The PDK used here is ASAP7 with modified .lib files: the timing, capacitance and power values were changed, while the .lef, .gds and wire RC files are unchanged. All results below are for the modified .lib, and differ from what the original PDK gives.

<file path="config.mk">
export PLATFORM = asap7
export DESIGN_NAME = aria_key_sched_ctrl
export DESIGN_NICKNAME = d
export VERILOG_FILES = /design/src/rtl/aria_key_sched_ctrl.sv
export SDC_FILE = /design/constraint.sdc
export NUM_CORES = 1
export LEC_CHECK = 0
export ABC_AREA = 1
export ABC_CLOCK_PERIOD_IN_PS = 840
export BC_NLDM_LIB_FILES = /design/modified/asap7sc7p5t_AO_RVT_FF_nldm_211120.lib /design/modified/asap7sc7p5t_INVBUF_RVT_FF_nldm_220122.lib /design/modified/asap7sc7p5t_OA_RVT_FF_nldm_211120.lib /design/modified/asap7sc7p5t_SIMPLE_RVT_FF_nldm_211120.lib /design/modified/asap7sc7p5t_SEQ_RVT_FF_nldm_220123.lib
export BUFFER_PORTS_ARGS = -buffer_cell BUFx2_ASAP7_75t_R
export CAP_MARGIN = 10
export CORE_ASPECT_RATIO = 0.9
export CORE_UTILIZATION = 56
export CORNER = BC
export CTS_CLUSTER_SIZE = 30
export DETAILED_ROUTE_END_ITERATION = 7
export PLACE_DENSITY = 0.79
export SLEW_MARGIN = 30
export SYNTH_ARGS = -nofsm -noshare
export SYNTH_HDL_FRONTEND = slang
export SYNTH_SLANG_ARGS = --single-unit
</file>
<file path="constraint.sdc">
# times in ps, capacitances in fF
create_clock -name clk -period 840 [get_ports clk]
set_input_delay 252 -clock clk [delete_from_list [all_inputs] [get_ports clk]]
set_output_delay 252 -clock clk [all_outputs]
set_load 0.5 [all_outputs]
</file>
<file path="src/rtl/aria_key_sched_ctrl.sv">
// ARIA key-schedule sequencer: runs the W-expansion steps, then streams round keys in consumption order.
// Latency: first wr_en the cycle after the final w_ack; valid one cycle after issue. Stalled keys are replayed.
module aria_key_sched_ctrl #(
    parameter int ADDR_W  = 5,
    parameter int N_WSTEP = 3
) (
    input  logic              clk,
    input  logic              rst,
    input  logic              start,
    input  logic [1:0]        aria_mode,
    input  logic              decrypt,
    output logic              w_req,
    output logic [1:0]        w_idx,
    input  logic              w_ack,
    input  logic              rk_ready,
    output logic [ADDR_W-1:0] addr,
    output logic              wr_en,
    output logic              enc_round,
    output logic              dec_round,
    output logic              addr_last,
    output logic              addr_zero,
    output logic              rk_valid,
    output logic [4:0]        rk_num,
    output logic              busy,
    output logic              done
);

    typedef enum logic [2:0] {IDLE, WREQ, WWAIT, GEN, FIN} state_t;

    localparam logic [1:0] LAST_STEP = 2'(N_WSTEP - 1);

    state_t     state;
    logic [1:0] step;
    logic [4:0] nxt;
    logic [4:0] last_q;
    logic       dec_q;

    logic       in_gen;
    logic       replay;
    logic       final_acc;
    logic       issue_new;
    logic [4:0] issue_idx;
    logic [4:0] map_idx;

    // The generator clobbers rkey whenever wr_en is low, so a stalled key must be re-issued.
    assign in_gen    = (state == GEN);
    assign replay    = in_gen & rk_valid & ~rk_ready;
    assign final_acc = in_gen & rk_valid & rk_ready & (rk_num == last_q);
    assign issue_new = in_gen & ~replay & ~final_acc & (nxt <= last_q);
    assign wr_en     = replay | issue_new;
    assign issue_idx = replay ? rk_num : nxt;
    assign map_idx   = dec_q ? (last_q - issue_idx) : issue_idx;
    assign addr      = wr_en ? ADDR_W'(map_idx) : '0;
    assign addr_last = wr_en & (map_idx == last_q);
    assign addr_zero = wr_en & (map_idx == 5'd0);
    assign enc_round = in_gen & ~dec_q;
    assign dec_round = in_gen & dec_q;

    always_ff @(posedge clk) begin
        if (rst) begin
            state    <= IDLE;
            step     <= '0;
            nxt      <= '0;
            last_q   <= '0;
            dec_q    <= 1'b0;
            w_req    <= 1'b0;
            w_idx    <= '0;
            rk_valid <= 1'b0;
            rk_num   <= '0;
            busy     <= 1'b0;
            done     <= 1'b0;
        end else begin
            rk_valid <= wr_en;
            rk_num   <= wr_en ? issue_idx : rk_num;
            w_req    <= 1'b0;
            done     <= 1'b0;
            case (state)
                IDLE: begin
                    if (start) begin
                        case (aria_mode)
                            2'b00:   last_q <= 5'd12;
                            2'b01:   last_q <= 5'd14;
                            default: last_q <= 5'd16;
                        endcase
                        dec_q <= decrypt;
                        step  <= '0;
                        nxt   <= '0;
                        w_idx <= '0;
                        w_req <= 1'b1;
                        busy  <= 1'b1;
                        state <= WREQ;
                    end
                end
                WREQ: state <= WWAIT;
                WWAIT: begin
                    if (w_ack) begin
                        if (step < LAST_STEP) begin
                            step  <= step + 2'd1;
                            w_idx <= step + 2'd1;
                            w_req <= 1'b1;
                            state <= WREQ;
                        end else begin
                            nxt   <= '0;
                            state <= GEN;
                        end
                    end
                end
                GEN: begin
                    if (issue_new)
                        nxt <= nxt + 5'd1;
                    if (final_acc) begin
                        done  <= 1'b1;
                        state <= FIN;
                    end
                end
                FIN: begin
                    busy  <= 1'b0;
                    state <= IDLE;
                end
                default: state <= IDLE;
            endcase
        end
    end

endmodule

</file>
<file path="asap7_excerpts/config.mk">
# Excerpt of asap7/config.mk
# A value set with ?= is a default, which the design's own settings replace.
export DONT_USE_CELLS          = *x1p*_ASAP7* *xp*_ASAP7*
export DONT_USE_CELLS          += SDF* ICG*
export IO_PLACER_H             ?= M4
export IO_PLACER_V             ?= M5
export PLACE_DENSITY ?= 0.60
export MIN_ROUTING_LAYER       ?= M2
export MIN_CLK_ROUTING_LAYER   ?= M4
export MAX_ROUTING_LAYER       ?= M7
</file>
<file path="asap7_excerpts/tech.lef">
# Excerpt of asap7/lef/asap7_tech_1x_201209.lef
LAYER M1
  TYPE ROUTING ;
  DIRECTION VERTICAL ;
  PITCH 0.036 ;
  WIDTH 0.018 ;
END M1
LAYER M2
  TYPE ROUTING ;
  DIRECTION HORIZONTAL ;
  WIDTH 0.018 ;
  PITCH 0.045 0.036 ;
END M2
LAYER M3
  TYPE ROUTING ;
  DIRECTION VERTICAL ;
  PITCH 0.036 ;
  WIDTH 0.018 ;
END M3
LAYER M4
  TYPE ROUTING ;
  DIRECTION HORIZONTAL ;
  PITCH 0.048 ;
  WIDTH 0.024 ;
END M4
LAYER M5
  TYPE ROUTING ;
  DIRECTION VERTICAL ;
  PITCH 0.048 ;
  WIDTH 0.024 ;
END M5
LAYER M6
  TYPE ROUTING ;
  DIRECTION HORIZONTAL ;
  PITCH 0.064 ;
  WIDTH 0.032 ;
END M6
LAYER M7
  TYPE ROUTING ;
  DIRECTION VERTICAL ;
  PITCH 0.064 ;
  WIDTH 0.032 ;
  TYPE ROUTING ;
  DIRECTION VERTICAL ;
END M7
# Excerpt of asap7/lef/asap7sc7p5t_28_R_1x_220121a.lef
SITE asap7sc7p5t
  CLASS CORE ;
  SIZE 0.054 BY 0.270 ;
END asap7sc7p5t
</file>
<file path="asap7_excerpts/setRC.tcl">
# Excerpt of asap7/setRC.tcl
# kohm/um and fF/um, for estimates until the routed wires are extracted.
set_layer_rc -layer M2 -resistance 4.62311E-02 -capacitance 1.84542E-01
set_layer_rc -layer M3 -resistance 3.63251E-02 -capacitance 1.53955E-01
set_layer_rc -layer M4 -resistance 2.03083E-02 -capacitance 1.89434E-01
set_layer_rc -layer M5 -resistance 1.93005E-02 -capacitance 1.71593E-01
set_layer_rc -layer M6 -resistance 1.18619E-02 -capacitance 1.76146E-01
set_layer_rc -layer M7 -resistance 1.25311E-02 -capacitance 1.47030E-01
set_wire_rc -signal -resistance 3.23151E-02 -capacitance 1.73323E-01
set_wire_rc -clock -resistance 5.13971E-02 -capacitance 1.44549E-01
</file>
<file path="asap7_excerpts/modified/cells.lib">
/* modified .lib (not the original values) */
/* Excerpt of the modified library that the flow read. It holds, for a selection of cell families,
   the type with the most total area after synthesis of run 1. Some cells of the worst setup path
   after layout of run 1 are included. Some of that path's arcs have their delay table, with only
   the index points near the path's slews and loads. Where several tables fit an arc's edges, the
   slowest sets its delay; tables that set no delay on this path are left out. The other tables are
   samples, cut to their first index points. Units and nominal conditions, the same in each file,
   are given once. Other cells, attributes and tables are omitted. */
/* /design/modified/asap7sc7p5t_AO_RVT_FF_nldm_211120.lib (modified) */
library (asap7sc7p5t_AO_RVT_FF_nldm_211120) {
  delay_model : table_lookup;
  capacitive_load_unit (1,ff);
  leakage_power_unit : "1pW";
  time_unit : "1ps";
  voltage_unit : "1V";
  input_threshold_pct_fall : 50;
  input_threshold_pct_rise : 50;
  nom_voltage : 0.77;
  output_threshold_pct_fall : 50;
  output_threshold_pct_rise : 50;
  slew_lower_threshold_pct_fall : 10;
  slew_lower_threshold_pct_rise : 10;
  slew_upper_threshold_pct_fall : 90;
  slew_upper_threshold_pct_rise : 90;
  lu_table_template (delay_template_7x7_x1) {
    variable_1 : input_net_transition;
    variable_2 : total_output_net_capacitance;
  }
  power_lut_template (power_template_7x7_x1) {
    variable_1 : input_transition_time;
    variable_2 : total_output_net_capacitance;
  }
  cell (AOI21x1_ASAP7_75t_R) {
    area : 0.11664;
    leakage_power () {
      value : 148.658;
    }
    pin (Y) {
      direction : output;
      function : "(!A1 * !B) + (!A2 * !B)";
      timing () {
        related_pin : "A2";
        timing_sense : negative_unate;
        timing_type : combinational;
        cell_rise (delay_template_7x7_x1) {
          index_1 ("20, 40, 80");
          index_2 ("1.44, 2.88, 5.76, 11.52");
          values ( \
            "10.7227, 14.0808, 20.2801, 32.5695", \
            "13.296, 17.2036, 24.1277, 36.619", \
            "17.0906, 21.98, 30.2626, 44.304" \
          );
        }
      }
      internal_power () {
        related_pin : "B";
        when : "(!A1 * !A2)";
        rise_power (power_template_7x7_x1) {
          index_1 ("5, 10");
          index_2 ("0.36, 0.72, 1.44");
          values ( \
            "0.548912, 0.556994, 0.565393", \
            "0.539674, 0.544158, 0.552067" \
          );
        }
      }
    }
    pin (A1) {
      direction : input;
      capacitance : 1.32658;
    }
    pin (A2) {
      direction : input;
      capacitance : 1.16605;
    }
    pin (B) {
      direction : input;
      capacitance : 1.32853;
    }
  }
}
/* /design/modified/asap7sc7p5t_INVBUF_RVT_FF_nldm_220122.lib (modified) */
library (asap7sc7p5t_INVBUF_RVT_FF_nldm_211120) {
  lu_table_template (delay_template_7x7_x1) {
    variable_1 : input_net_transition;
    variable_2 : total_output_net_capacitance;
  }
  cell (BUFx2_ASAP7_75t_R) {
    area : 0.0729;
    leakage_power () {
      value : 124.379;
    }
    pin (Y) {
      direction : output;
      function : "A";
      timing () {
        related_pin : "A";
        timing_sense : positive_unate;
        timing_type : combinational;
        cell_rise (delay_template_7x7_x1) {
          index_1 ("5, 10, 20");
          index_2 ("1.44, 2.88, 5.76");
          values ( \
            "10.7797, 12.7225, 16.1674", \
            "12.075, 14.0128, 17.4598", \
            "14.3705, 16.2962, 19.7345" \
          );
        }
      }
    }
    pin (A) {
      direction : input;
      capacitance : 0.663598;
    }
  }
  cell (INVx1_ASAP7_75t_R) {
    area : 0.04374;
    leakage_power () {
      value : 60.0138;
    }
    pin (Y) {
      direction : output;
      function : "!A";
      timing () {
        related_pin : "A";
        timing_sense : negative_unate;
        timing_type : combinational;
        cell_fall (delay_template_7x7_x1) {
          index_1 ("20, 40");
          index_2 ("1.44, 2.88");
          values ( \
            "13.4115, 18.9537", \
            "17.182, 24.6765" \
          );
        }
      }
    }
    pin (A) {
      direction : input;
      capacitance : 0.683716;
    }
  }
}
/* /design/modified/asap7sc7p5t_OA_RVT_FF_nldm_211120.lib (modified) */
library (asap7sc7p5t_OA_RVT_FF_nldm_211120) {
  lu_table_template (delay_template_7x7_x1) {
    variable_1 : input_net_transition;
    variable_2 : total_output_net_capacitance;
  }
  power_lut_template (power_template_7x7_x1) {
    variable_1 : input_transition_time;
    variable_2 : total_output_net_capacitance;
  }
  cell (OA21x2_ASAP7_75t_R) {
    area : 0.10206;
    leakage_power () {
      value : 130.232;
    }
    pin (Y) {
      direction : output;
      function : "(A1 * B) + (A2 * B)";
      timing () {
        related_pin : "A1";
        timing_sense : positive_unate;
        timing_type : combinational;
        cell_rise (delay_template_7x7_x1) {
          index_1 ("5, 10");
          index_2 ("1.44, 2.88, 5.76");
          values ( \
            "17.6737, 20.5333, 25.4315", \
            "19.3252, 22.1854, 27.0798" \
          );
        }
      }
      internal_power () {
        related_pin : "B";
        when : "(!A1 * A2)";
        rise_power (power_template_7x7_x1) {
          index_1 ("5, 10, 20");
          index_2 ("1.44, 2.88, 5.76");
          values ( \
            "0.227733, 0.238272, 0.250016", \
            "0.221545, 0.231384, 0.243753", \
            "0.216556, 0.223598, 0.227935" \
          );
        }
      }
    }
    pin (A1) {
      direction : input;
      capacitance : 0.51942;
    }
    pin (A2) {
      direction : input;
      capacitance : 0.544732;
    }
    pin (B) {
      direction : input;
      capacitance : 0.53451;
    }
  }
}
/* /design/modified/asap7sc7p5t_SIMPLE_RVT_FF_nldm_211120.lib (modified) */
library (asap7sc7p5t_SIMPLE_RVT_FF_nldm_250407) {
  lu_table_template (delay_template_7x7) {
    variable_1 : input_net_transition;
    variable_2 : total_output_net_capacitance;
  }
  cell (AND3x1_ASAP7_75t_R) {
    area : 0.08748;
    cell_leakage_power : 75.4443;
    leakage_power () {
      value : 75.4443;
    }
    pin (Y) {
      direction : output;
      function : "(A * B * C)";
      timing () {
        related_pin : "A";
        timing_sense : positive_unate;
        timing_type : combinational;
        cell_rise (delay_template_7x7) {
          index_1 ("5, 10");
          index_2 ("0.72, 1.44, 2.88");
          values ( \
            "20.2033, 23.4869, 29.0938", \
            "21.814, 25.0793, 30.6775" \
          );
        }
      }
    }
    pin (A) {
      direction : input;
      capacitance : 0.627189;
    }
    pin (B) {
      direction : input;
      capacitance : 0.587949;
    }
    pin (C) {
      direction : input;
      capacitance : 0.6196;
    }
  }
  cell (FAx1_ASAP7_75t_R) {
    area : 0.20412;
    cell_leakage_power : 231.234;
    leakage_power () {
      value : 231.234;
    }
    pin (CON) {
      direction : output;
      function : "(!A * !B) + (!A * !CI) + (!B * !CI)";
    }
    pin (SN) {
      direction : output;
      function : "(A * B * !CI) + (A * !B * CI) + (!A * B * CI) + (!A * !B * !CI)";
      timing () {
        related_pin : "CON";
        timing_sense : negative_unate;
        timing_type : combinational_fall;
        when : "(A * B * !CI)";
        cell_fall (delay_template_7x7) {
          index_1 ("80, 160");
          index_2 ("0.72, 1.44");
          values ( \
            "22.728, 29.7442", \
            "27.7826, 37.0668" \
          );
        }
      }
    }
    pin (A) {
      direction : input;
      capacitance : 1.71636;
    }
    pin (B) {
      direction : input;
      capacitance : 1.88326;
    }
    pin (CI) {
      direction : input;
      capacitance : 1.38708;
    }
  }
  cell (NAND2x1_ASAP7_75t_R) {
    area : 0.08748;
    cell_leakage_power : 86.1669;
    leakage_power () {
      value : 86.1669;
    }
    pin (Y) {
      direction : output;
      function : "(!A) + (!B)";
    }
    pin (A) {
      direction : input;
      capacitance : 1.32715;
    }
    pin (B) {
      direction : input;
      capacitance : 1.32908;
    }
  }
  cell (NAND3x1_ASAP7_75t_R) {
    area : 0.16038;
    pin (Y) {
      direction : output;
      function : "(!A) + (!B) + (!C)";
      timing () {
        related_pin : "B";
        timing_sense : negative_unate;
        timing_type : combinational;
        cell_fall (delay_template_7x7) {
          index_1 ("5, 10, 20");
          index_2 ("0.72, 1.44");
          values ( \
            "6.20629, 7.60555", \
            "7.09687, 8.64706", \
            "8.23939, 10.0366" \
          );
        }
      }
    }
    pin (A) {
      direction : input;
      capacitance : 1.74744;
    }
    pin (B) {
      direction : input;
      capacitance : 1.69981;
    }
    pin (C) {
      direction : input;
      capacitance : 1.64009;
    }
  }
  cell (NOR2x1_ASAP7_75t_R) {
    area : 0.08748;
    cell_leakage_power : 44.4967;
    leakage_power () {
      value : 44.4967;
    }
    pin (Y) {
      direction : output;
      function : "(!A * !B)";
    }
    pin (A) {
      direction : input;
      capacitance : 1.1657;
    }
    pin (B) {
      direction : input;
      capacitance : 1.18148;
    }
  }
  cell (NOR3x2_ASAP7_75t_R) {
    area : 0.2916;
    pin (Y) {
      direction : output;
      function : "(!A * !B * !C)";
      timing () {
        related_pin : "C";
        timing_sense : negative_unate;
        timing_type : combinational;
        cell_fall (delay_template_7x7) {
          index_1 ("5, 10, 20");
          index_2 ("11.52, 23.04");
          values ( \
            "28.3269, 45.8522", \
            "30.2929, 47.8427", \
            "34.3639, 51.9357" \
          );
        }
      }
    }
    pin (A) {
      direction : input;
      capacitance : 3.1035;
    }
    pin (B) {
      direction : input;
      capacitance : 3.03392;
    }
    pin (C) {
      direction : input;
      capacitance : 2.81611;
    }
  }
  cell (OR2x2_ASAP7_75t_R) {
    area : 0.08748;
    cell_leakage_power : 200.782;
    leakage_power () {
      value : 200.782;
    }
    pin (Y) {
      direction : output;
      function : "(A) + (B)";
      timing () {
        related_pin : "B";
        timing_sense : positive_unate;
        timing_type : combinational;
        cell_rise (delay_template_7x7) {
          index_1 ("10, 20, 40, 80");
          index_2 ("1.44, 2.88");
          values ( \
            "17.149, 19.823", \
            "20.314, 22.9849", \
            "24.7188, 27.4618", \
            "30.518, 33.3908" \
          );
        }
      }
    }
    pin (A) {
      direction : input;
      capacitance : 0.67746;
    }
    pin (B) {
      direction : input;
      capacitance : 0.67501;
    }
  }
  cell (XNOR2x2_ASAP7_75t_R) {
    area : 0.16038;
    cell_leakage_power : 268.595;
    leakage_power () {
      value : 268.595;
    }
    pin (Y) {
      direction : output;
      function : "(A * B) + (!A * !B)";
      timing () {
        related_pin : "A";
        timing_sense : non_unate;
        timing_type : combinational;
        cell_rise (delay_template_7x7) {
          index_1 ("5, 10, 20");
          index_2 ("1.44, 2.88, 5.76");
          values ( \
            "25.7118, 28.5233, 33.5711", \
            "27.1445, 29.9627, 35.0054", \
            "29.652, 32.4667, 37.5224" \
          );
        }
      }
    }
    pin (A) {
      direction : input;
      capacitance : 1.37444;
    }
    pin (B) {
      direction : input;
      capacitance : 1.28821;
    }
  }
}
/* /design/modified/asap7sc7p5t_SEQ_RVT_FF_nldm_220123.lib (modified) */
library (asap7sc7p5t_SEQ_RVT_FF_nldm_220123) {
  lu_table_template (delay_template_7x7) {
    variable_1 : input_net_transition;
    variable_2 : total_output_net_capacitance;
  }
  power_lut_template (passive_power_template_7x1) {
    variable_1 : input_transition_time;
  }
  cell (DFFHQNx1_ASAP7_75t_R) {
    area : 0.2916;
    leakage_power () {
      value : 295.368;
    }
    pin (QN) {
      direction : output;
      function : "IQN";
      timing () {
        related_pin : "CLK";
        timing_sense : non_unate;
        timing_type : rising_edge;
        cell_rise (delay_template_7x7) {
          index_1 ("5, 10");
          index_2 ("0.72, 1.44");
          values ( \
            "38.4806, 42.2783", \
            "40.2737, 44.026" \
          );
        }
      }
    }
    pin (CLK) {
      direction : input;
      capacitance : 0.438488;
      internal_power () {
        when : "(!D * !QN)";
        fall_power (passive_power_template_7x1) {
          index_1 ("5, 10");
          values ( \
            "1.26279, 1.2526" \
          );
        }
      }
    }
    pin (D) {
      direction : input;
      capacitance : 0.521934;
    }
    ff (IQN,IQNN) {
      clocked_on : "CLK";
      next_state : "!D";
    }
  }
}
</file>
Results with the modified .lib:
Word-level counts from Yosys, hierarchy flattened
Cells that the tools add are included.

cells by class
  eq/ne operators = 13
  $add $sub $neg = 3
  div/mod/pow operators = 0
  magnitude comparators = 2
  shift-type cells = 0
  bitwise logic cells = 17
  reduce and logical (&&, ||, !) cells = 12
  multiply operators = 0
  multiplexer cells = 25

operators with widths
  operator             number
  $mux 5               7
  $pmux 5 s3           1
  $pmux 3 s4           1
  $and 1x1->1          11
  $eq 5x5->1           2
  $pmux 5 s2           1
  $mux 3               3
  $mux 2               4
  $ne 2x2->1 const B   4
  $eq 3x2->1 const B   2
  $add 5x1->5 const B  1
  $le 5x5->1           1
  $logic_not 5->1      1
  $mux 1               5
  $not 1->1            5
  $reduce_and 5->1     1
  $sub 5x5->5          1
  $ne 2x1->1 const B   2
  $pmux 1 s2           2
  $pmux 2 s2           1
  $reduce_and 2->1     2
  $reduce_and 4->1     1
  $reduce_bool 2->1    2
  $eq 3x1->1 const B   1
  10 further kinds     10

word-level totals
  logic and storage cells = 82
  memory bits (writable) = 0
  output and inout bits = 21
  flip-flop bits (word level) = 25
  memories = 0
  input bits = 8
  memory bits (read-only) = 0
  bits in latches = 0

Logic depth before layout (Yosys ltp)
Gate-level depths: netlist of run 1.

  depth in word-level cells = 9
  depth in mapped cells = 14
  depth with buffers taken out = 14

Worst setup path before layout of run 1
Ideal clock, no wire load.

  path type = input to output
  from = input port rk_ready
  to = output port addr_last
  data required time = 588.0 ps
  path buffers = 0
  cell stages on the path = 10
  data arrival time = 478.9 ps
  setup slack = 109.1 ps
  cells stage by stage = NOR3x2 -> AOI21x1 -> INVx1 -> FAx1 -> NOR2x1 -> AO21x1 -> OR2x2 -> NAND3x1 -> AO21x1 -> AOI21x1

on the way
  elaborated cells between the ends (all ways) = 15
  those cells by class = 1 x add/sub; 1 x eq/ne; 2 x mux; 11 x bitwise

RTL lines
  what              RTL line  source
  from (decl)       15        input logic rk_ready,
  $not 1->1 *       47        assign replay = in_gen & rk_valid & ~rk_ready;
  $and 1x1->1 *     47
  $mux 5 *          51        assign issue_idx = replay ? rk_num : nxt;
  via issue_idx[1]  42        logic [4:0] issue_idx;
  $sub 5x5->5       52        assign map_idx = dec_q ? (last_q - issue_idx) : issue_idx;
  $mux 5 *          52
  $eq 5x5->1 *      54        assign addr_last = wr_en & (map_idx == last_q);
  $and 1x1->1 *     54
  to (decl)         20        output logic addr_last,

The timed path passes the listed nets; every way through them passes the cells marked *.

Final worst setup path of run 1
Ends and elaborated chain as after synthesis.

Cells and area after synthesis of run 1, for the excerpt's cell types
cells by type
  cell              number  total area (µm²)
  DFFHQNx1          23      6.707
  AOI21x1           24      2.799
  OA21x2            15      1.531
  INVx1             32      1.400
  NAND2x1           15      1.312
  NOR2x1            14      1.225
  AND3x1            10      0.875
  NAND3x1           5       0.802
  BUFx2             10      0.729
  XNOR2x2           2       0.321
  NOR3x2            1       0.292
  FAx1              1       0.204
  OR2x2             2       0.175
  other types (23)  82      8.646
  all cells         236     27.017

Slew, load and delay along the final worst setup path of run 1
Loads are pin plus wire capacitance. Wire resistance can move a delay away from a plain table lookup.

launch
  path type = input to output
  arrival at the input port = 252.0 ps

arc by arc
  cell     pins     edges       wire delay to the input (ps)  input transition (ps)  load capacitance (fF)  cell delay (ps)  arrival at the output (ps)
  BUFx2    A->Y     rise->rise  0.1                           0.2                    4.74                   13.3             265.4
  NOR3x2   C->Y     rise->fall  0.8                           15.3                   15.63                  37.8             304.0
  AOI21x1  A2->Y    fall->rise  2.1                           69.8                   4.73                   25.7             331.9
  INVx1    A->Y     rise->fall  0.3                           35.5                   2.09                   19.5             351.7
  FAx1     CI->CON  fall->rise  0.1                           24.9                   3.95                   48.3             400.1
  FAx1     CON->SN  rise->fall  0.0                           82.6                   1.24                   28.0             428.1
  NOR2x1   B->Y     fall->rise  0.1                           41.4                   0.76                   15.1             443.3
  AO21x1   B->Y     rise->rise  0.1                           21.4                   3.89                   19.2             462.6
  OR2x2    B->Y     rise->rise  0.2                           23.1                   1.87                   21.7             484.5
  NAND3x1  B->Y     rise->fall  0.2                           12.4                   0.77                   7.5              492.2
  AO21x1   B->Y     fall->fall  0.1                           11.6                   1.49                   15.7             507.9
  AOI21x1  B->Y     fall->rise  0.2                           9.3                    0.70                   7.4              515.4
  BUFx2    A->Y     rise->rise  0.1                           8.6                    0.60                   10.6             526.1

at the end point
  data arrival time = 526.1 ps
  data required time = 588.0 ps
  setup slack = 61.9 ps

Results with the modified .lib:
==> results of run 1 <==
sequential cells by signal (all words and copies together) (netlist names), 2 cells and up:
register,cells
state,3
last_q,3
step,2
rk_num,5
nxt,5
per-stage QoR:
| stage | utilization | instances |
|---|---|---|
| 3_3_place_gp | 0.623 | 299 |
| 3_5_place_dp | 0.623 | 299 |
| 5_1_grt | 0.629 | 303 |
| 2_1_floorplan | - | 236 |
| 4_1_cts | 0.629 | 303 |
| 6_report | 0.629 | 303 |
kinds of logic after synthesis:
| kind of cell | Yosys count |
|---|---|
| xor gates and xnor gates | 4 |
| AOI/OAI and AO/OA | 82 |
| buffers and inverters | 57 |
| adders and majority gates | 1 |
| DFF | 23 |
| and+or+nand+nor | 69 |
Yosys cell counts:
library cell | instances | area, sq um
AOI21x1 | 24 | 2.80
BUFx5 | 1 | 0.117
OA211x2 | 11 | 1.28
AO21x2 | 3 | 0.306
BUFx4f | 1 | 0.117
NOR3x2 | 1 | 0.292
BUFx2 | 10 | 0.729
XNOR2x2 | 2 | 0.321
NOR2x1 | 14 | 1.22
OR3x2 | 1 | 0.102
INVx3 | 4 | 0.292
NAND3x2 | 1 | 0.292
NOR2x2 | 3 | 0.437
OAI21x1 | 4 | 0.467
INVx4 | 1 | 0.0875
AOI211x1 | 3 | 0.525
AND3x1 | 10 | 0.875
OA21x2 | 15 | 1.53
INVx1 | 32 | 1.40
NAND3x1 | 5 | 0.802
INVx2 | 6 | 0.350
BUFx3 | 1 | 0.0875
AND2x2 | 8 | 0.700
AOI22x1 | 1 | 0.146
OR2x2 | 2 | 0.175
NAND2x2 | 4 | 0.583
XOR2x2 | 1 | 0.160
AND4x1 | 2 | 0.204
AO21x1 | 21 | 1.84
INVx5 | 1 | 0.102
NAND2x1 | 15 | 1.31
FAx1 | 1 | 0.204
DFFHQNx1 | 23 | 6.71
OR3x1 | 2 | 0.175
OR4x1 | 1 | 0.102
XOR2x1 | 1 | 0.175
critical path: stages:
cell and delay (ps):
BUFx2 13, NOR3x2 38, AOI21x1 26, INVx1 19, FAx1 76, NOR2x1 15, AO21x1 19, OR2x2 22
NAND3x1 7, AO21x1 16, AOI21x1 7, BUFx2 11
placed cells by master, fill, tap and decap left out:
cell	netlist	routed
INVx5	1	1
OA211x2	11	11
NAND3x2	1	1
NOR2x2	3	3
AND3x1	10	10
FAx1	1	1
NOR2x1	14	14
OR4x1	1	1
NAND2x1	15	15
OA21x2	15	15
AO21x2	3	3
NOR3x2	1	1
OR3x2	1	1
NAND3x1	5	5
INVx3	4	5
AOI211x1	3	3
OAI21x1	4	4
NAND2x2	4	4
AND4x1	2	2
AOI22x1	1	1
AO21x1	21	21
BUFx2	10	31
XNOR2x2	2	2
OR3x1	2	2
XOR2x1	1	1
INVx1	32	32
INVx4	1	1
AND2x2	8	8
AOI21x1	24	24
OR2x2	2	2
DFFHQNx1	23	23
INVx2	6	6
XOR2x2	1	1
power groups by stage:
| stage | logic (mW) | registers, mW | clock network [mW] |
|---|---|---|---|
| floorplan | 0.0889 | 0.0969 | 0 |
| global placement | 0.0925 | 0.0998 | 0 |
| detailed placement | 0.0930 | 0.0998 | 0 |
| CTS | 0.0932 | 0.0968 | 0.0196 |
| global route | 0.0969 | 0.0973 | 0.0211 |
| finish | 0.0930 | 0.0967 | 0.0194 |
per-layer routing:
layer  routed length (microns)  track usage  share of wire
M2                         198        0.187           0.41
M3                         231        0.148           0.48
M4                          39       0.0184          0.080
M5                          15       0.0199          0.031
M6                           0            0              0
M7                           0            0              0
final cells by class:
| cell class | count | share of cell area |
|---|---|---|
| Clock buffer | 3 | 0.00736 |
| Inverter | 44 | 0.0751 |
| Tap cell | 48 | 0.0471 |
| Sequential cell | 23 | 0.226 |
| Clock inverter | 1 | 0.00245 |
| Timing Repair Buffer | 28 | 0.0687 |
| Multi-Input combinational cell | 156 | 0.573 |
path summary, 6_finish.rpt:
check                                            from                endpoint  slack [ps]
worst max-delay path                         rk_ready               addr_last          62
worst min-delay path              nxt[1]$_SDFFE_PP0P_     nxt[1]$_SDFFE_PP0P_          47
worst max register to register  state[1]$_SDFFE_PP0P_  rk_num[3]$_SDFFE_PP0P_         538
worst min register to register    nxt[1]$_SDFFE_PP0P_     nxt[1]$_SDFFE_PP0P_          47
==> out/qor.yml, run 1 <==
status: "complete, no violations"
dr.pass1.iters: 2
clock_power_share: 0.093
synth_nets: 245
ff2ff_path_depth: 8
grt_first_pass_wirelength_microns: 810
cap_violations: 0
ant_nets: 0
p_comb_frac: 0.445
grt_pass1_vias: 1820
ys_seq_elements: 23
cts_hold_buf: 0
crit_path_end_kind: "primary output"
gr-total-overflow: 0
drcViolationCount: 0
final_max_slew_viol_count: 0
synth_seq_area_share: 0.248
p_int_mw: 0.141
cp-start-kind: "primary input"
power_leakage_nw: 29.0
hpwlAfterDp_microns: 399
seq_power_share: 0.462
dieArea_sq_um: 80.1
netlist_area_sq_um: 27.0
fillers: 274
tightestPinTransition_ps: 109
multi_input_area_sq_um: 17.0
syn_to_final_growth_pct: 9.93
preCtsSetupSlack_ps: 64.0
period_share: 0.926
worst-setup-path-type: "in2out"
cts_tree: "done"
pin_count: 29
fmax_mhz: 1290
postCtsSetupRepairBufs: 0
clock_sinks: 23
avgSynthCellArea_sq_um: 0.114
yosys.area_share.simple: 0.269
dr.first_iter.drc_count: 37
clk_path_buf_depth: 2
rows: 24
floorplan.initialDensity: 0.572
hold_violations: 0
dieWidth_microns: 9.32
finalWirelength_microns: 485
diodes: 0
fin_nets: 265
globalRouteTotalUtil: 0.0772
postSynthCellCount: 236
drive_above_1_share: 0.376
synth_comb_area_leader: "compound AO/OA/AOI/OAI gates"
core_area_sq_um: 47.2
cts_root_buf: "BUFx2"
port_buffers: 28
hold_depth: 1
synth_warnings: 1
synth_xor_area_frac: 0.0243
max_slew_margin: 0.658
arrival_ps: 526
htree_levels: 1
cts.clk_slew.worst_paths_ps: 22
synth_cell_types: 36
whs_ps: 46.9
finalSetupViolCount: 0
crit_required_ps: 588
viasPerCell: 6.50
final.setup.tns_ps: 0
post_drt_wl_per_cell_microns: 1.60
synth_fa_ha_area_frac: 0.00756
dr_total_vias: 1968
grt_max_degree: 19
min_path_type: "reg2reg"
die_h_microns: 8.59
gp_congestion: 0.519
fin_ws_ps: 61.9
path_max_fanout: 9
peakVddDrop_uv: 1400
rsz0062_at_grt: "false"
clk_latency_ps: 30
postCtsResizedCells: 0
synth_compound_area_frac: 0.329
fin_area_sq_um: 29.7
placed_area_sq_um: 29.4
cts-buffers-inserted: 3
finClkSkew_ps: 3.04
total_power_mw: 0.209
regArea_sq_um: 6.71
p_per_area_nw_per_um2: 7040
switchingPower_mw: 0.0686
layout_min_cycle_time_ps: 778
swShare: 0.328
Note: power is estimated with default switching activity, not from simulation.
==> run 2, diff against run 1 <==
--- a/config.mk
+++ b/config.mk
@@ -11,11 +11,11 @@
 export BUFFER_PORTS_ARGS = -buffer_cell BUFx2_ASAP7_75t_R
 export CAP_MARGIN = 10
 export CORE_ASPECT_RATIO = 0.9
-export CORE_UTILIZATION = 56
+export CORE_UTILIZATION = 25
 export CORNER = BC
 export CTS_CLUSTER_SIZE = 30
 export DETAILED_ROUTE_END_ITERATION = 7
-export PLACE_DENSITY = 0.79
+export PLACE_DENSITY = 0.43
 export SLEW_MARGIN = 30
 export SYNTH_ARGS = -nofsm -noshare
 export SYNTH_HDL_FRONTEND = slang
Results with the modified .lib:
==> run 2 against run 1 <==
Power increased by 2.2%. Via count decreased by 2.1%. Flip-flop and latch count unchanged. Clock-buffer cell count unchanged. Sequential share of layout area decreased by 0.57 points. Non-clock buffer count unchanged. Largest cell class unchanged.
==> out/qor.yml, run 2 (synthesis gave the netlist of run 1 again) <==
clk_path_buf_depth: 2
final.setup.tns_ps: 0
postCtsSetupRepairBufs: 0
dr.first_iter.drc_count: 44
pin_count: 29
post_drt_wl_per_cell_microns: 1.78
viasPerCell: 5.89
dieWidth_microns: 13.0
cts_root_buf: "BUFx4"
diodes: 0
crit_required_ps: 588
final_cell_mix: "INVx1 (32), BUFx2 (28), AOI21x1 (24)"
critical-path-max-stage-delay_ps: 78
grt_pass1_vias: 1857
drive_above_1_share: 0.376
period_share: 0.931
gr-total-overflow: 0
hpwlAfterDp_microns: 471
finalWirelength_microns: 583
crit_path_end_kind: "primary output"
ant_nets: 0
fmax_mhz: 1280
wl_m4_microns: 34
arrival_ps: 530
finalSetupViolCount: 0
cp-start-kind: "primary input"
worst-setup-path-type: "in2out"
finClkSkew_ps: 1.79
drcViolationCount: 0
dr_total_vias: 1926
min_path_type: "reg2reg"
cts.clk_slew.worst_paths_ps: 15
die_h_microns: 11.9
status: "complete, no violations"
tightestPinTransition_ps: 114
core_area_sq_um: 106
clk_latency_ps: 33
layout_min_cycle_time_ps: 782
wl_m3_microns: 268
postCtsResizedCells: 0
hold_violations: 0
rsz0062_at_grt: "false"
floorplan.initialDensity: 0.255
cts_tree: "done"
top_layer_used: "M5"
fin_ws_ps: 58.1
cts_hold_buf: 0
preCtsSetupSlack_ps: 58.6
crit_buf_inv: 3
htree_levels: 1
globalRouteTotalUtil: 0.0481
peakVddDrop_uv: 2100
grt_max_degree: 19
cts-buffers-inserted: 3
cap_violations: 0
path_max_fanout: 9
fin_nets: 265
final_max_slew_viol_count: 0
max_slew_margin: 0.645
dieArea_sq_um: 154
gp_congestion: 0.538
reg.largest.list: "nxt x5, rk_num x5"
p_per_area_nw_per_um2: 7010
port_buffers: 28
rows: 36
critPathTopFamily: "simple AND/OR/NAND/NOR gates"
grt_first_pass_wirelength_microns: 935
clock_sinks: 23
wl_m2_microns: 259
power_leakage_nw: 29.1
dr.pass1.iters: 2
final_common_cell: "INVx1"
path_cells: "BUFx2, NOR3x2, AOI21x1, INVx1, FAx1, NOR2x1, AO21x1, OR2x2, NAND3x1, AO21x1, AOI21x1, BUFx2"
syn_to_final_growth_pct: 12.8
crit_slowest_cell: "FAx1"
-- run 2: cell types whose count changed in the layout (fill, tap and decap cells not counted) --
cell / change
BUFx2: -3
BUFx4: +3
INVx2: +1
INVx3: -1
-- run 2: final cells by class --
type | instances | area, sq um
fillers | 534 | 75.6
multi-input cells | 156 | 17.0
flip-flops and latches | 23 | 6.71
inverters | 44 | 2.23
well taps | 72 | 2.10
repair buffers | 28 | 2.04
clock buffers | 3 | 0.306
clock inverters | 1 | 0.0583
-- run 2: stage by stage --
step                instances  total power [mW]  hold slack [ps]   util  cell area (sq um)
finish                    327             0.214             46.6  0.287               30.5
global route              327             0.221             48.4  0.287               30.5
CTS                       327             0.215             46.9  0.287               30.5
detailed placement        323             0.194             46.6  0.284               30.1
global placement          323             0.194             46.9  0.284               30.1
floorplan                 236             0.186             42.5      -               27.0
-- run 2: power breakdown --
group	leakage (nW)	internal, mW	switching, mW
combinational	21.3	0.0461	0.0474
clock	0.387	0.0108	0.0120
sequential	7.35	0.0882	0.00917
-- run 2: path summary, 6_finish.rpt --
kind	startpoint	to	slack, ps	depth (start not counted)
worst max-delay path	rk_ready	addr_last	58	12
worst min-delay path	nxt[1]$_SDFFE_PP0P_	nxt[1]$_SDFFE_PP0P_	47	1
worst max register to register	state[1]$_SDFFE_PP0P_	rk_num[3]$_SDFFE_PP0P_	530	8
worst min register to register	nxt[1]$_SDFFE_PP0P_	nxt[1]$_SDFFE_PP0P_	47	1
-- run 2: layer usage --
metal | GRT usage | vias up
M7 | 0 | -
M6 | 0 | 0
M5 | 0.0123 | 0
M4 | 0.0152 | 16
M3 | 0.0900 | 61
M2 | 0.117 | 1043
M1 | - | 806
-- run 2: worst reg2reg max path, stage by stage (launching register included) --
cell and delay, ps:
DFFHQNx1 64, INVx5 19, NAND3x2 21, NOR3x2 48, INVx3 15, OA211x2 40
AOI21x1 34, INVx2 31, OA211x2 36
==> run 3, diff against run 2 <==
--- a/config.mk
+++ b/config.mk
@@ -16,6 +16,7 @@
 export CTS_CLUSTER_SIZE = 30
 export DETAILED_ROUTE_END_ITERATION = 7
 export PLACE_DENSITY = 0.43
+export REMOVE_ABC_BUFFERS = 1
 export SLEW_MARGIN = 30
 export SYNTH_ARGS = -nofsm -noshare
 export SYNTH_HDL_FRONTEND = slang
Results with the modified .lib:
==> run 3 against run 2 <==
Core utilization about the same. First-iteration DRC count decreased by 57%. Register-to-register slack improved by 5 ps. Flip-flop and latch count unchanged. Non-clock buffer count unchanged. Clock skew decreased by 0.070 ps. Die area unchanged. Critical path depth unchanged. Clock-buffer cell count increased by 1. Routed wire length decreased by 1.4%. Critical endpoint unchanged.
==> out/qor.yml, run 3 (synthesis gave the netlist of run 1 again) <==
path_max_fanout: 9
switchingPower_mw: 0.0683
rsz0062_at_grt: "false"
status: "complete, no violations"
final_cell_mix: "INVx1 (32), BUFx2 (29), AOI21x1 (24)"
cts-buffers-inserted: 3
dieWidth_microns: 13.0
clock_sinks: 23
finClkSkew_ps: 1.72
viasPerCell: 5.98
final_common_cell: "INVx1"
gp_congestion: 0.536
core_area_sq_um: 106
final.setup.tns_ps: 0
worst-setup-path-type: "in2out"
dieArea_sq_um: 154
dr_total_vias: 1957
cap_violations: 0
p_per_area_nw_per_um2: 7040
hold_violations: 0
pin_count: 29
swShare: 0.318
seq_power_share: 0.454
cp-start-kind: "primary input"
cts.clk_slew.worst_paths_ps: 15
floorplan.initialDensity: 0.255
postCtsResizedCells: 0
p_comb_frac: 0.437
die_h_microns: 11.9
finalWirelength_microns: 575
fin_nets: 265
fin_area_sq_um: 30.5
cts_hold_buf: 0
power_leakage_nw: 29.1
grt_max_degree: 19
hpwlAfterDp_microns: 466
crit_required_ps: 588
clk_path_buf_depth: 2
final_core_util: 0.288
drive_above_1_share: 0.376
final_max_slew_viol_count: 0
cts_tree: "done"
cts_root_buf: "BUFx4"
fmax_mhz: 1280
port_buffers: 28
post_drt_wl_per_cell_microns: 1.76
diodes: 0
whs_ps: 45.0
period_share: 0.928
clk_latency_ps: 33
dr.pass1.iters: 3
tightestPinTransition_ps: 109
max_slew_margin: 0.660
rows: 36
finalSetupViolCount: 0
ant_nets: 0
fin_ws_ps: 60.7
p_int_mw: 0.146
clock_power_share: 0.109
min_path_type: "reg2reg"
grt_first_pass_wirelength_microns: 930
placed_area_sq_um: 30.1
postCtsSetupRepairBufs: 0
layout_min_cycle_time_ps: 779
reg.largest.list: "nxt x5, rk_num x5"
globalRouteTotalUtil: 0.0479
arrival_ps: 527
preCtsSetupSlack_ps: 60.9
crit_path_end_kind: "primary output"
drcViolationCount: 0
gr-total-overflow: 0
htree_levels: 1
grt_pass1_vias: 1869
peakVddDrop_uv: 1530
dr.first_iter.drc_count: 19
syn_to_final_growth_pct: 12.8
run 3: cell count changes in the layout (fill, tap and decap cells not counted), sizes merged:
| cell | delta |
|---|---|
| INV | -1 |
| BUF | +1 |
run 3: critical path, cell delays in order:
cell and delay, ps:
BUFx2 13, NOR3x2 38, AOI21x1 25, INVx1 20
FAx1 76, NOR2x1 15, AO21x1 19, OR2x2 22
NAND3x1 7, AO21x1 16, AOI21x1 8, BUFx2 11
run 3: metrics by stage:
step                total power [mW]  instances
floorplan                      0.181        223
global placement               0.195        323
detailed placement             0.194        323
CTS                            0.216        327
global route                   0.222        327
finish                         0.215        327
run 3: layout make-up:
class | instances | area, sq um
Fill cell | 517 | 75.5
Multi-Input combinational cell | 156 | 17.0
Sequential cell | 23 | 6.71
Inverter | 44 | 2.23
Tap cell | 72 | 2.10
Timing Repair Buffer | 28 | 2.04
Clock buffer | 4 | 0.379
run 3: power by group through the flow:
stage          sequential [mW]  combinational [mW]  clock [mW]
5_1_grt                 0.0978              0.0989      0.0251
3_5_place_dp            0.0999              0.0942           0
4_1_cts                 0.0975              0.0944      0.0241
6_report                0.0974              0.0938      0.0234
3_3_place_gp             0.100              0.0947           0
2_1_floorplan           0.0989              0.0820           0
run 3: per-layer routing:
metal  wire length [microns]  up-vias  GRT usage
M2                       259     1063      0.118
M3                       258       70     0.0879
M4                        39       18     0.0160
M7                         0        -          0
M1                         -      806          -
M5                        18        0     0.0117
M6                         0        0          0
run 3: worst paths after layout:
path         cells past startpoint                   start  slack, ps                endpoint
min                              1  rk_num[0]$_SDFFE_PP0P_         45  rk_num[0]$_SDFFE_PP0P_
min reg2reg                      1  rk_num[0]$_SDFFE_PP0P_         45  rk_num[0]$_SDFFE_PP0P_
max reg2reg                      8   state[1]$_SDFFE_PP0P_        535  rk_num[3]$_SDFFE_PP0P_
max                             12                rk_ready         61               addr_last
